**src/rtl/muldiv_pkg.sv**
```systemverilog
`default_nettype none
// +------------------------------------------------------------------------+
// | Package   : muldiv_pkg                                                 |
// | Purpose   : Shared encodings for the HI/LO multiply/divide engine:     |
// |             operation codes, FSM states and the default data width.    |
// | Revision  : 1.0 - initial release                                      |
// +------------------------------------------------------------------------+
package muldiv_pkg;

  localparam int DEFAULT_WIDTH = 32;

  localparam logic [1:0] OP_MULT  = 2'b00;
  localparam logic [1:0] OP_MULTU = 2'b01;
  localparam logic [1:0] OP_DIV   = 2'b10;
  localparam logic [1:0] OP_DIVU  = 2'b11;

  typedef enum logic [1:0] {
    ST_IDLE = 2'd0,
    ST_RUN  = 2'd1,
    ST_FIX  = 2'd2
  } state_t;

endpackage
`default_nettype wire

```
**src/rtl/muldiv_iter.sv**
```systemverilog
`default_nettype none
// +------------------------------------------------------------------------+
// | Module    : muldiv_iter                                                |
// | Purpose   : One combinational iteration of the HI/LO engine.           |
// |             Multiply: radix-2 shift-add on {part_hi, part_lo}.         |
// |             Divide  : restoring subtract, one quotient bit per step    |
// |                       (only when HILO_MULDIV_DIV_EN is defined).       |
// | Ports     : is_div   - select divide step (divide builds only)         |
// |             part_hi  - upper accumulator / partial remainder (W+1)     |
// |             part_lo  - multiplier bits / dividend-quotient bits (W)    |
// |             operand  - multiplicand or divisor magnitude (W)           |
// |             nxt_hi, nxt_lo - accumulator after this iteration          |
// | Config    : HILO_MULDIV_DIV_EN                                         |
// | Revision  : 1.0 - initial release                                      |
// +------------------------------------------------------------------------+
module muldiv_iter
  import muldiv_pkg::*;
#(
  parameter int WIDTH = DEFAULT_WIDTH
) (
`ifdef HILO_MULDIV_DIV_EN
  input  logic             is_div,
`endif
  input  logic [WIDTH:0]   part_hi,
  input  logic [WIDTH-1:0] part_lo,
  input  logic [WIDTH-1:0] operand,
  output logic [WIDTH:0]   nxt_hi,
  output logic [WIDTH-1:0] nxt_lo
);

  // part_hi[WIDTH] is always 0 during a multiply, so the sum never
  // exceeds WIDTH+1 bits.
  logic [WIDTH:0] sum;
  assign sum = part_hi + {1'b0, (part_lo[0] ? operand : {WIDTH{1'b0}})};

`ifdef HILO_MULDIV_DIV_EN
  logic [WIDTH:0] shifted;
  logic [WIDTH:0] diff;
  logic           ge;
  assign shifted = {part_hi[WIDTH-1:0], part_lo[WIDTH-1]};
  assign ge      = (shifted >= {1'b0, operand});
  assign diff    = shifted - {1'b0, operand};
`endif

  always_comb begin
    nxt_hi = {1'b0, sum[WIDTH:1]};
    nxt_lo = {sum[0], part_lo[WIDTH-1:1]};
`ifdef HILO_MULDIV_DIV_EN
    if (is_div) begin
      nxt_hi = ge ? diff : shifted;
      nxt_lo = {part_lo[WIDTH-2:0], ge};
    end
`endif
  end

endmodule
`default_nettype wire

```
**src/rtl/hilo_muldiv_unit.sv**
```systemverilog
`default_nettype none
// +------------------------------------------------------------------------+
// | Module    : hilo_muldiv_unit                                           |
// | Purpose   : Iterative MULT/MULTU/DIV/DIVU engine holding the           |
// |             architectural HI/LO pair, with MTHI/MTLO write access.     |
// | Ports     : clk, RESET (async, active-low)                             |
// |             start, op[1:0], rs_val, rt_val - operation request         |
// |             wr_hi, wr_lo, wr_data          - MTHI/MTLO writes (idle)   |
// |             hi, lo                         - architectural HI/LO       |
// |             busy, done                     - status / completion pulse |
// | Config    : HILO_MULDIV_DIV_EN - enables DIV/DIVU; without it a start  |
// |             with op[1]=1 is ignored.                                   |
// | Revision  : 1.0 - initial release                                      |
// +------------------------------------------------------------------------+
module hilo_muldiv_unit
  import muldiv_pkg::*;
#(
  parameter int WIDTH = DEFAULT_WIDTH
) (
  input  logic             clk,
  input  logic             RESET,
  input  logic             start,
  input  logic [1:0]       op,
  input  logic [WIDTH-1:0] rs_val,
  input  logic [WIDTH-1:0] rt_val,
  input  logic             wr_hi,
  input  logic             wr_lo,
  input  logic [WIDTH-1:0] wr_data,
  output logic [WIDTH-1:0] hi,
  output logic [WIDTH-1:0] lo,
  output logic             busy,
  output logic             done
);

  localparam int CW = (WIDTH > 1) ? $clog2(WIDTH) : 1;

  state_t           state, state_nxt;
  logic [CW-1:0]    cnt;
  logic [WIDTH:0]   part_hi, nxt_hi;
  logic [WIDTH-1:0] part_lo, nxt_lo;
  logic [WIDTH-1:0] operand;
  logic             neg_q;
  logic             signed_op, op_ok, accept;
  logic [WIDTH-1:0] rs_mag, rt_mag;
  logic [2*WIDTH-1:0] prod;
  logic [WIDTH-1:0] res_hi, res_lo;

`ifdef HILO_MULDIV_DIV_EN
  logic             div_q, neg_r, dz_q;
  logic [WIDTH-1:0] rs_q;
  assign op_ok = 1'b1;
`else
  assign op_ok = ~op[1];
`endif

  assign signed_op = (op == OP_MULT) || (op == OP_DIV);
  // Magnitudes are unsigned, so |-2^(W-1)| is representable.
  assign rs_mag = (signed_op && rs_val[WIDTH-1]) ? -rs_val : rs_val;
  assign rt_mag = (signed_op && rt_val[WIDTH-1]) ? -rt_val : rt_val;
  assign accept = start && (state == ST_IDLE) && op_ok;
  assign busy   = (state != ST_IDLE);

  muldiv_iter #(.WIDTH(WIDTH)) u_iter (
`ifdef HILO_MULDIV_DIV_EN
    .is_div  (div_q),
`endif
    .part_hi (part_hi),
    .part_lo (part_lo),
    .operand (operand),
    .nxt_hi  (nxt_hi),
    .nxt_lo  (nxt_lo)
  );

  always_ff @(posedge clk or negedge RESET) begin
    if (!RESET) state <= ST_IDLE;
    else        state <= state_nxt;
  end

  always_comb begin
    state_nxt = state;
    case (state)
      ST_IDLE: if (accept) state_nxt = ST_RUN;
      ST_RUN:  if (cnt == '0) state_nxt = ST_FIX;
      ST_FIX:  state_nxt = ST_IDLE;
      default: state_nxt = ST_IDLE;
    endcase
  end

  // Sign fix-up and divide-by-zero override applied in the FIX cycle.
  always_comb begin
    prod = {part_hi[WIDTH-1:0], part_lo};
    if (neg_q) prod = -prod;
    res_hi = prod[2*WIDTH-1:WIDTH];
    res_lo = prod[WIDTH-1:0];
`ifdef HILO_MULDIV_DIV_EN
    if (div_q) begin
      res_lo = neg_q ? -part_lo : part_lo;
      res_hi = neg_r ? -part_hi[WIDTH-1:0] : part_hi[WIDTH-1:0];
      if (dz_q) begin
        res_lo = {WIDTH{1'b1}};
        res_hi = rs_q;
      end
    end
`endif
  end

  always_ff @(posedge clk or negedge RESET) begin
    if (!RESET) begin
      cnt     <= '0;
      part_hi <= '0;
      part_lo <= '0;
      operand <= '0;
      neg_q   <= 1'b0;
      hi      <= '0;
      lo      <= '0;
      done    <= 1'b0;
`ifdef HILO_MULDIV_DIV_EN
      div_q   <= 1'b0;
      neg_r   <= 1'b0;
      dz_q    <= 1'b0;
      rs_q    <= '0;
`endif
    end else begin
      done <= (state == ST_FIX);
      case (state)
        ST_IDLE: begin
          if (wr_hi) hi <= wr_data;
          if (wr_lo) lo <= wr_data;
          if (accept) begin
            cnt     <= CW'(WIDTH - 1);
            part_hi <= '0;
            // Multiply shifts the multiplier out of part_lo; divide shifts
            // the dividend out while quotient bits shift in.
            part_lo <= op[1] ? rs_mag : rt_mag;
            operand <= op[1] ? rt_mag : rs_mag;
            neg_q   <= signed_op && (rs_val[WIDTH-1] ^ rt_val[WIDTH-1]);
`ifdef HILO_MULDIV_DIV_EN
            div_q   <= op[1];
            neg_r   <= signed_op && rs_val[WIDTH-1];
            dz_q    <= op[1] && (rt_val == '0);
            rs_q    <= rs_val;
`endif
          end
        end
        ST_RUN: begin
          part_hi <= nxt_hi;
          part_lo <= nxt_lo;
          if (cnt != '0) cnt <= cnt - 1'b1;
        end
        ST_FIX: begin
          hi <= res_hi;
          lo <= res_lo;
        end
        default: ;
      endcase
    end
  end

endmodule
`default_nettype wire
```
**config.mk**
```make
export PLATFORM = asap7
export DESIGN_NAME = hilo_muldiv_unit
export DESIGN_NICKNAME = d
export VERILOG_FILES = /design/src/rtl/muldiv_pkg.sv /design/src/rtl/muldiv_iter.sv /design/src/rtl/hilo_muldiv_unit.sv
export SDC_FILE = /design/constraint.sdc
export NUM_CORES = 1
export LEC_CHECK = 0
export BUFFER_PORTS_ARGS = -buffer_cell BUFx3_ASAP7_75t_R
export CAP_MARGIN = 0
export CORE_ASPECT_RATIO = 0.8
export CORE_UTILIZATION = 25
export CORNER = WC
export CTS_CLUSTER_DIAMETER = 40
export CTS_CLUSTER_SIZE = 30
export DETAILED_ROUTE_END_ITERATION = 7
export MAX_ROUTING_LAYER = M5
export PLACE_DENSITY = 0.44
export RECOVER_POWER = 100
export SYNTH_ARGS = -nofsm -noshare
export SYNTH_HDL_FRONTEND = slang
export SYNTH_HIERARCHICAL = 1
export SYNTH_MINIMUM_KEEP_SIZE = 0
export SYNTH_SLANG_ARGS = --single-unit
```
**constraint.sdc**
```tcl
# times in ps, capacitances in fF
create_clock -name clk -period 1250 [get_ports clk]
set_input_delay 250 -clock clk [delete_from_list [all_inputs] [get_ports clk]]
set_output_delay 250 -clock clk [all_outputs]
set_load 2 [all_outputs]
```
==> impl_metrics.yaml, run 1 <==
status:
  status: "complete, but fails checks"
  failed_checks: "slew limit"
power_and_ir_drop:
  finalPower_mw: 1.36
  ir_drop_v: 0.00151
  p_leak_nw: 2480
  powerDensity_nw_per_um2: 5230
sta:
  hold_slack_ps: 89.3
  setup_viol: 0
  setup_ws_ps: 223
  fin_crit_ps: 1027
  max_slew_margin_pct: -101
  hold_viol: 0
  rsz0062_at_grt: "false"
  finalClockSkew_ps: 12.5
  max_freq_ghz: 0.974
  fin_tns_setup_ps: 0
  timing.final.max_slew_violations: 254
  finalCritPeriodShare_pct: 82.2
  worstMarginPinSlew_ps: 643
synth:
  netlist.area_leader.share_pct: 27.1
  synthCells: 1936
  ys_ff_latch: 170
  ys_seq_area_share_pct: 27.1
  avgSynthCellArea_um2: 0.123
  synthDistinctLibCells: 50
  synth_area_um2: 238
  synthTopCellsByArea: "DFFASRHQNx1 (27%), XNOR2x2 (10%), BUFx2 (6.0%), OA211x2 (4.9%), AO21x1 (4.8%)"
  async_reset_ff_share_pct: 100
  ys_warn_count: 33
  synth_area_leader_cell: "DFFASRHQNx1"
  synth_flop_cell: "DFFASRHQNx1"
worst_setup_path:
  critPathRequiredTime_ps: 1360
  endpoint_kind: "flop"
  cp-startpoint: "part_lo[0]$_DFFE_PN0P_"
  cp_max_fo: 71
  arrival_ps: 1137
  reg2reg_from: "part_lo[0]$_DFFE_PN0P_"
  criticalPathCategory: "reg2reg"
  critPathLaunchType: "flop"
floorplan:
  ios: 169
  design.die.area_um2: 1080
  core_um2: 940
  die_h_um: 29.6
  die_x_um: 36.5
  start_util_pct: 25.3
  num_rows: 101
placed_design:
  dp_hpwl_mm: 5.64
  port_buffers: 168
  place_ws_ps: 365
  gp_congestion: 0.658
drt:
  routed_wl_mm: 7.15
  via_per_inst: 7.99
  drc: 0
  antenna_left: 0
  dr.pass1.iters: 4
  drtIter0Drc: 579
  vias: 18900
  wl_per_cell_um: 3.03
global_routing:
  use_m3_pct: 12.7
  m2_usage_pct: 22.5
  grt_pass1_vias: 15800
  grt_max_degree: 72
  m4_usage_pct: 2.13
  grt_pass1_wl_mm: 10.3
  overflow: 0
  grt-busiest-layer: "M2"
  track_usage_pct: 10.2
clock_network:
  clkTransAtPathRegs_ps: 22
  cts_tree: "built"
  clk_latency_ps: 124
  cts.repair.resized: 0
  clockBufferDepth: 2
  cts_inserted_buffers: 17
  postCtsSetupBuffers: 0
  cts_max_level: 4
  clock-sinks: 170
  clockRootBuffer: "BUFx8"
  cts.hold.buffers_added: 0
worst_hold_path:
  hold_class: "reg2reg"
  min-delay-start: "neg_q$_DFFE_PN0P_"
layout:
  n_antenna_cell: 0
  nets: 2197
  drive_gt1_share_pct: 38.0
  syn2layout_area_growth_pct: 8.95
job:
  max_cap_viol_count: 0
==> sequential cells by signal (all words and copies together) (netlist names) <==
signal,flops
neg_q,1
done,1
lo,32
part_hi,33
part_lo,32
hi,32
cnt,5
state,2
operand,32
==> power breakdown <==
group / switching, mW / internal [mW]
combinational: 0.423 / 0.489
sequential: 0.0664 / 0.230
clock: 0.0647 / 0.0820
total: 0.554 / 0.801
==> stage by stage <==
stage               instance area, um2  cells  util, %
floorplan                          246   2105        -
global placement                   253   2327     26.9
detailed placement                 253   2327     26.9
CTS                                261   2359     27.8
global route                       259   2359     27.6
finish                             259   2359     27.6
==> worst paths after layout <==
check | cells past startpoint | end | slack, ps
max | 11 | part_hi[31]$_DFFE_PN0P_ | 223
max in group asynchronous | 2 | operand[28]$_DFFE_PN0P_ | 621
min | 1 | neg_q$_DFFE_PN0P_ | 89
min reg2reg | 1 | neg_q$_DFFE_PN0P_ | 89
max reg2reg | 11 | part_hi[31]$_DFFE_PN0P_ | 223
min in group asynchronous | 1 | lo[15]$_DFFE_PN0P_ | 242
==> cells in the final DEF, fill, tap and decap left out, types with 13 or more instances in the layout <==
cell / instances
NAND2x1: 125
TIEHIx1: 170
DFFASRHQNx1: 170
OA21x2: 93
OR2x2: 22
AO32x1: 43
AND2x2: 107
AOI21x1: 36
XOR2x2: 52
XNOR2x2: 149
AO21x1: 132
OAI21x1: 33
MAJx2: 15
NOR2x1: 30
BUFx16f: 16
AO221x1: 16
OA22x2: 13
BUFx3: 100
INVx1: 234
AND5x1: 37
AND4x1: 43
OR3x1: 60
OR4x1: 40
AND3x1: 107
BUFx2: 82
OA211x2: 100
==> critical path: stages, from the launching register on <==
cell	delay [ps]
DFFASRHQNx1	140
INVx4	95
BUFx2	217
OAI21x1	60
AND3x1	50
OR4x2	78
AO32x1	53
OA31x2	46
AO221x1	55
AO222x2	70
XOR2x1	39
AO32x1	47
==> layout make-up <==
| cell class | instances | area (um2) |
|---|---|---|
| fillers | 4418 | 680 |
| multi-input cells | 1315 | 147 |
| flip-flops and latches | 170 | 64.4 |
| repair buffers | 183 | 14.9 |
| inverters | 235 | 10.3 |
| tie cells | 171 | 7.48 |
| well taps | 253 | 7.38 |
| clock buffers | 18 | 5.51 |
| clock inverters | 14 | 2.54 |
==> Yosys cell counts, types with 33 or more instances <==
cell type      n
INVx1        235
BUFx2        196
DFFASRHQNx1  170
XNOR2x2      149
AO21x1       132
NAND2x1      125
AND2x2       107
AND3x1       107
OA211x2      100
OA21x2        93
OR3x1         60
XOR2x2        52
AND4x1        43
AO32x1        43
OR4x1         40
AND5x1        37
AOI21x1       36
OAI21x1       33
==> cell families (layout without fill, tap and decap cells) <==
logic type                 count (synthesis)  count (layout)  share of synthesized area (%)
DFF                                      170             170                           27.1
adders and majority gates                 16              16                          0.912
buffers and inverters                    449             450                           11.2
other                                      2             171                         0.0367
xor gates and xnor gates                 202             202                           13.6
AOI/OAI and AO/OA                        508             508                           24.1
and+or+nand+nor                          589             589                           23.0
==> per-layer routing <==
layer / vias to the layer above / routed length, um
M1: 6816 / -
M2: 10900 / 3600
M3: 1070 / 2880
M4: 87 / 569
M5: 0 / 94
M6: 0 / 0
M7: - / 0
No activity file was read; power rests on OpenSTA's default activity.
==> run 2: changes to the inputs <==
--- a/config.mk
+++ b/config.mk
@@ -5,6 +5,7 @@
 export SDC_FILE = /design/constraint.sdc
 export NUM_CORES = 1
 export LEC_CHECK = 0
+export ABC_AREA = 1
 export BUFFER_PORTS_ARGS = -buffer_cell BUFx3_ASAP7_75t_R
 export CAP_MARGIN = 0
 export CORE_ASPECT_RATIO = 0.8
==> constraint.sdc (replaced) <==
# times in ps, capacitances in fF
create_clock -name clk -period 1020 [get_ports clk]
set_input_delay 204 -clock clk [delete_from_list [all_inputs] [get_ports clk]]
set_output_delay 204 -clock clk [all_outputs]
set_load 2 [all_outputs]
==> impl_metrics.yaml, run 2 <==
clock_network:
  cts_max_level: 4
  clockRootBuffer: "BUFx8"
  cts_tree: "built"
  clockBufferDepth: 2
  cts.repair.resized: 0
  clock-sinks: 170
  clkTransAtPathRegs_ps: 21
  cts.hold.buffers_added: 0
  cts_inserted_buffers: 17
  postCtsSetupBuffers: 0
  clk_latency_ps: 123
synth:
  synth_commonest_cells: "NAND2x1 (366), INVx1 (287), NOR2x1 (258), AOI21x1 (187), DFFASRHQNx1 (170)"
  synth_area_leader_cell: "DFFASRHQNx1"
  avgSynthCellArea_um2: 0.118
  synth_comb_area_leader: "simple AND/OR/NAND/NOR gates"
  ys_ff_latch: 170
  synth_compound_area_share_pct: 24.0
  netlist.area_leader.share_pct: 24.4
  async_reset_ff_share_pct: 100
  synthDistinctLibCells: 47
  synthCells: 2247
  ys_warn_count: 33
  yosys.area_share.simple_pct: 33.8
  synth_flop_cell: "DFFASRHQNx1"
  yosysMostFrequentCell: "NAND2x1"
  synth_xor_xnor_area_share_pct: 7.18
  ys_seq_area_share_pct: 24.4
  synth_area_um2: 265
  synthTopCellsByArea: "DFFASRHQNx1 (24%), NAND2x1 (12%), NOR2x1 (8.5%), AOI21x1 (8.2%), OAI21x1 (6.5%)"
  synthAdderAreaFrac_pct: 0.127
global_routing:
  grt_pass1_vias: 17200
  grt_pass1_wl_mm: 11.2
  overflow: 0
  track_usage_pct: 10.2
  grt_max_degree: 97
floorplan:
  design.die.area_um2: 1190
  num_rows: 107
  start_util_pct: 25.2
  core_um2: 1050
  ios: 169
  die_x_um: 38.4
  die_h_um: 31.1
worst_setup_path:
  cp-startpoint: "op[1]"
  critPathLaunchType: "primary input"
  path_cells: "BUFx3, INVx4, AO21x1, NAND2x1, BUFx2, NOR2x1, OA21x2, AO21x1"
  path_delay_family: "buffers and inverters"
  critPathRequiredTime_ps: 1118
  worst_path_most_repeated_cell: "AO21x1"
  reg2reg_from: "state[0]$_DFFE_PN0P_"
  criticalPathCategory: "in2reg"
  path_buf_inv: 3
  slowest_stage: "BUFx2"
  critical-path-max-stage-delay_ps: 275
  endpoint_kind: "flop"
  arrival_ps: 936
  cp_max_fo: 96
worst_hold_path:
  hold_class: "reg2reg"
  min-delay-start: "operand[24]$_DFFE_PN0P_"
drt:
  drtIter0Drc: 341
  dr.pass1.iters: 4
  antenna_left: 0
  drc: 0
  routed_wl_mm: 7.85
  wl_m2_mm: 3.88
  via_per_inst: 7.16
  wl_m3_mm: 3.33
  vias: 19700
  wl_m4_um: 512
  wl_per_cell_um: 2.85
placed_design:
  gp_congestion: 0.648
  dp_hpwl_mm: 6.57
  place_ws_ps: 293
  port_buffers: 168
power_and_ir_drop:
  powerDensity_nw_per_um2: 5220
  p_leak_nw: 2690
  ir_drop_v: 0.00168
sta:
  worstMarginPinSlew_ps: 630
  max_freq_ghz: 1.19
  max_slew_margin_pct: -96.8
  finalCritPeriodShare_pct: 82.1
  timing.final.max_slew_violations: 387
  hold_viol: 0
  rsz0062_at_grt: "false"
  finalClockSkew_ps: 11.7
  fin_tns_setup_ps: 0
  fin_crit_ps: 838
  setup_viol: 0
  hold_slack_ps: 84.3
  setup_ws_ps: 182
layout:
  drive_gt1_share_pct: 24.4
  nets: 2579
  largest_reg_flops: 33
  final_cell_mix: "NAND2x1 (366), INVx1 (288), NOR2x1 (259)"
  mostFrequentLayoutCell: "NAND2x1"
  syn2layout_area_growth_pct: 9.89
  top_register: "part_hi"
  n_antenna_cell: 0
status:
  failed_checks: "slew limit"
  status: "complete, but fails checks"
job:
  max_cap_viol_count: 0
-- run 2: cell types whose count changed after synthesis, sizes merged, moves of 38 or more --
| cell | delta |
|---|---|
| OA211 | -99 |
| OR3 | -42 |
| NOR2 | +258 |
| XOR2 | +44 |
| XNOR2 | -129 |
| AND5 | -38 |
| OR4 | -38 |
| BUF | -70 |
| AOI21 | +151 |
| INV | +95 |
| AND3 | -73 |
| NAND2 | +283 |
| NAND3 | +44 |
| OAI21 | +114 |
-- run 2: cell type report --
type                            count  area [um2]
Inverter                          330        15.2
Multi-Input combinational cell   1601         172
Clock buffer                       22        6.24
Fill cell                        5001         759
Sequential cell                   170        64.4
Tie cell                          171        7.48
Timing Repair Buffer              184        15.1
Clock inverter                     10        1.95
Tap cell                          268        7.81
-- run 2: final timing paths --
path	to	slack (ps)	cells after the start
setup / recovery	part_lo[0]$_DFFE_PN0P_	182	8
hold / removal	operand[24]$_DFFE_PN0P_	84	1
setup reg to reg	part_lo[0]$_DFFE_PN0P_	183	7
hold reg to reg	operand[24]$_DFFE_PN0P_	84	1
max in group asynchronous	part_lo[13]$_DFFE_PN0P_	450	2
min in group asynchronous	done$_DFF_PN0_	158	1
-- run 2: kinds of logic after synthesis --
logic type | count (synthesis)
AO/OA/AOI/OAI | 575
XOR/XNOR | 117
adder cells (fa/ha/maj) | 2
buffers and inverters | 474
flip-flops | 170
other | 2
AND/OR/NAND/NOR | 907
-- run 2: power breakdown --
group	switching [mW]	internal, mW	total (mW)
clock	0.0754	0.108	0.183
combinational	0.592	0.399	0.993
sequential	0.0696	0.270	0.340
-- run 2: worst reg2reg max path: cells and delay by family (launching register included) --
kind	cells	stage delay, ps
AOI/OAI and AO/OA	3	166
and+or+nand+nor	2	156
DFF	1	101
buffers and inverters	2	401
-- run 2: routing by layer --
| metal | global-route usage, % | vias to the layer above | part of all wire (%) |
|---|---|---|---|
| M6 | - | 0 | 0 |
| M1 | - | 7352 | - |
| M3 | 13.4 | 908 | 42 |
| M4 | 1.78 | 100 | 6.5 |
| M5 | 1.22 | 0 | 1.6 |
| M7 | - | - | 0 |
| M2 | 21.9 | 11400 | 49 |
-- run 2: per-stage QoR --
| step | utilization, % | cells | instance area, um2 | power, mW |
|---|---|---|---|---|
| finish | 27.7 | 2756 | 291 | 1.52 |
| global route | 27.7 | 2756 | 291 | 1.58 |
| detailed placement | 27.0 | 2724 | 284 | 1.34 |
| global placement | 27.0 | 2724 | 284 | 1.34 |
| CTS | 27.8 | 2756 | 292 | 1.53 |
| floorplan | - | 2416 | 272 | 1.19 |
==> run 3: changes to the inputs <==
--- a/config.mk
+++ b/config.mk
@@ -15,7 +15,7 @@
 export CTS_CLUSTER_SIZE = 30
 export DETAILED_ROUTE_END_ITERATION = 7
 export MAX_ROUTING_LAYER = M5
-export PLACE_DENSITY = 0.44
+export PLACE_DENSITY = 0.46
 export RECOVER_POWER = 100
 export SYNTH_ARGS = -nofsm -noshare
 export SYNTH_HDL_FRONTEND = slang
==> constraint.sdc (replaced) <==
# times in ps, capacitances in fF
create_clock -name clk -period 700 [get_ports clk]
set_input_delay 140 -clock clk [delete_from_list [all_inputs] [get_ports clk]]
set_output_delay 140 -clock clk [all_outputs]
set_load 2 [all_outputs]
==> impl_metrics.yaml, run 3 (same netlist as run 2, synthesis figures left out) <==
worst_hold_path:
  min_path_cells: 4
  hold_class: "in2reg"
placed_design:
  gp_congestion: 0.653
  port_buffers: 168
  place_ws_ps: 63.8
  dp_hpwl_mm: 6.59
worst_setup_path:
  endpoint_kind: "flop"
  path_cells: "INVx4, BUFx2, AOI21x1, INVx1, NAND2x2, NOR2x1, INVx1, OAI21x1, AOI21x1, AOI21x1, NOR2x1, XOR2x2, AO32x1"
  criticalPathCategory: "reg2reg"
  slowest_stage: "DFFASRHQNx1"
  worst_path_most_repeated_cell: "AOI21x1"
  critical-path-max-stage-delay_ps: 110
  reg2regPathDepth: 13
  cp_max_fo: 22
  arrival_ps: 748
  critPathRequiredTime_ps: 784
  critPathLaunchType: "flop"
drt:
  wl_m2_mm: 3.83
  routed_wl_mm: 7.76
  antenna_left: 0
  wl_m3_mm: 3.27
  vias: 19900
  wl_per_cell_um: 2.80
  top_layer_used: "M5"
  drtIter0Drc: 327
  drc: 0
  via_per_inst: 7.16
  wl_m4_um: 544
  dr.pass1.iters: 4
power_and_ir_drop:
  pwr-share-comb_pct: 65.5
  swShare_pct: 49.2
  powerDensity_nw_per_um2: 7500
  internal_power_mw: 1.11
  p_leak_nw: 2700
  p_clk_share_pct: 11.9
  switchingPower_mw: 1.08
  sequentialPowerShare_pct: 22.6
  ir_drop_v: 0.00282
clock_network:
  cts.hold.buffers_added: 0
  postCtsSetupBuffers: 0
  cts_inserted_buffers: 17
  clkTransAtPathRegs_ps: 23
  cts_tree: "built"
  clockRootBuffer: "BUFx8"
  clock-sinks: 170
  clk_latency_ps: 124
  clockBufferDepth: 2
  cts.repair.resized: 0
  cts_max_level: 4
sta:
  fin_crit_ps: 664
  finalCritPeriodShare_pct: 94.8
  worstMarginPinSlew_ps: 509
  setup_viol: 0
  setup_ws_ps: 36.2
  fin_tns_setup_ps: 0
  hold_slack_ps: 77.0
  finalClockSkew_ps: 13.0
  max_slew_margin_pct: -59.0
  hold_viol: 0
  max_freq_ghz: 1.51
  timing.final.max_slew_violations: 161
  rsz0062_at_grt: "false"
layout:
  nets: 2598
  n_antenna_cell: 0
  top_register: "part_hi"
  final_cell_mix: "NAND2x1 (370), INVx1 (289), NOR2x1 (259)"
  syn2layout_area_growth_pct: 10.3
  largest_reg_flops: 33
  mostFrequentLayoutCell: "NAND2x1"
  drive_gt1_share_pct: 24.8
global_routing:
  grt_max_degree: 69
  grt_pass1_vias: 17400
  track_usage_pct: 10.1
  overflow: 0
  grt_pass1_wl_mm: 11.1
job:
  max_cap_viol_count: 0
status:
  status: "complete, but fails checks"
  failed_checks: "slew limit"
floorplan:
  die_h_um: 31.1
  core_um2: 1050
  die_x_um: 38.4
  ios: 169
  num_rows: 107
  start_util_pct: 25.2
  design.die.area_um2: 1190
==> run 3: cell types whose count changed in the layout (fill, tap and decap cells not counted), moves of 2 or more <==
cell | previous run | this run
BUFx2 | 78 | 92
NAND2x1 | 366 | 370
NAND2x2 | 42 | 38
CKINVDCx5p33 | 4 | 1
CKINVDCx6p67 | 0 | 3
INVx6 | 1 | 4
BUFx3 | 102 | 104
BUFx5 | 2 | 4
BUFx8 | 4 | 2
INVx3 | 4 | 6
==> run 3: final cells by class <==
type                    instances  area, um2
clock inverters                13       2.54
multi-input cells            1601        172
flip-flops and latches        170       64.4
fillers                      5076        758
tie cells                     171       7.48
repair buffers                203       16.7
well taps                     268       7.81
inverters                     330       15.2
clock buffers                  19       5.69
==> run 3: power groups by stage <==
| stage | Sequential [mW] | Combinational (mW) | Clock, mW |
|---|---|---|---|
| global placement | 0.498 | 1.45 | 0 |
| floorplan | 0.475 | 1.25 | 0 |
| detailed placement | 0.500 | 1.46 | 0 |
| finish | 0.494 | 1.43 | 0.261 |
| CTS | 0.494 | 1.46 | 0.264 |
| global route | 0.503 | 1.51 | 0.272 |
==> run 3: path summary, 6_finish.rpt <==
path	from	end	slack [ps]
setup reg to reg	part_lo[0]$_DFFE_PN0P_	part_hi[22]$_DFFE_PN0P_	36
hold reg to reg	lo[7]$_DFFE_PN0P_	lo[7]$_DFFE_PN0P_	83
hold / removal	wr_data[27]	hi[27]$_DFFE_PN0P_	77
max in group asynchronous	RESET	operand[25]$_DFFE_PN0P_	199
setup / recovery	part_lo[0]$_DFFE_PN0P_	part_hi[22]$_DFFE_PN0P_	36
min in group asynchronous	RESET	hi[31]$_DFFE_PN0P_	130
==> run 3: worst max-delay path, delay by kind of cell, from the launching register on <==
family | cells | cell delay (ps)
compound gates | 5 | 162
xor+xnor | 1 | 54
buf+inv | 4 | 199
flops | 1 | 110
simple gates | 3 | 91
==> run 3: routing by layer <==
layer  vias up  track usage [%]
M7           -                -
M6           0                -
M5           0             1.17
M4          87             1.83
M3         922             13.3
M2       11500             21.6
M1        7393                -
==> run 3: per-stage QoR <==
stage	power [mW]	util, %	instances	cell area [um2]
2_1_floorplan	1.73	-	2416	272
3_3_place_gp	1.95	27.2	2743	285
3_5_place_dp	1.96	27.2	2743	285
4_1_cts	2.22	28.0	2775	294
5_1_grt	2.29	27.8	2775	292
6_report	2.19	27.8	2775	292
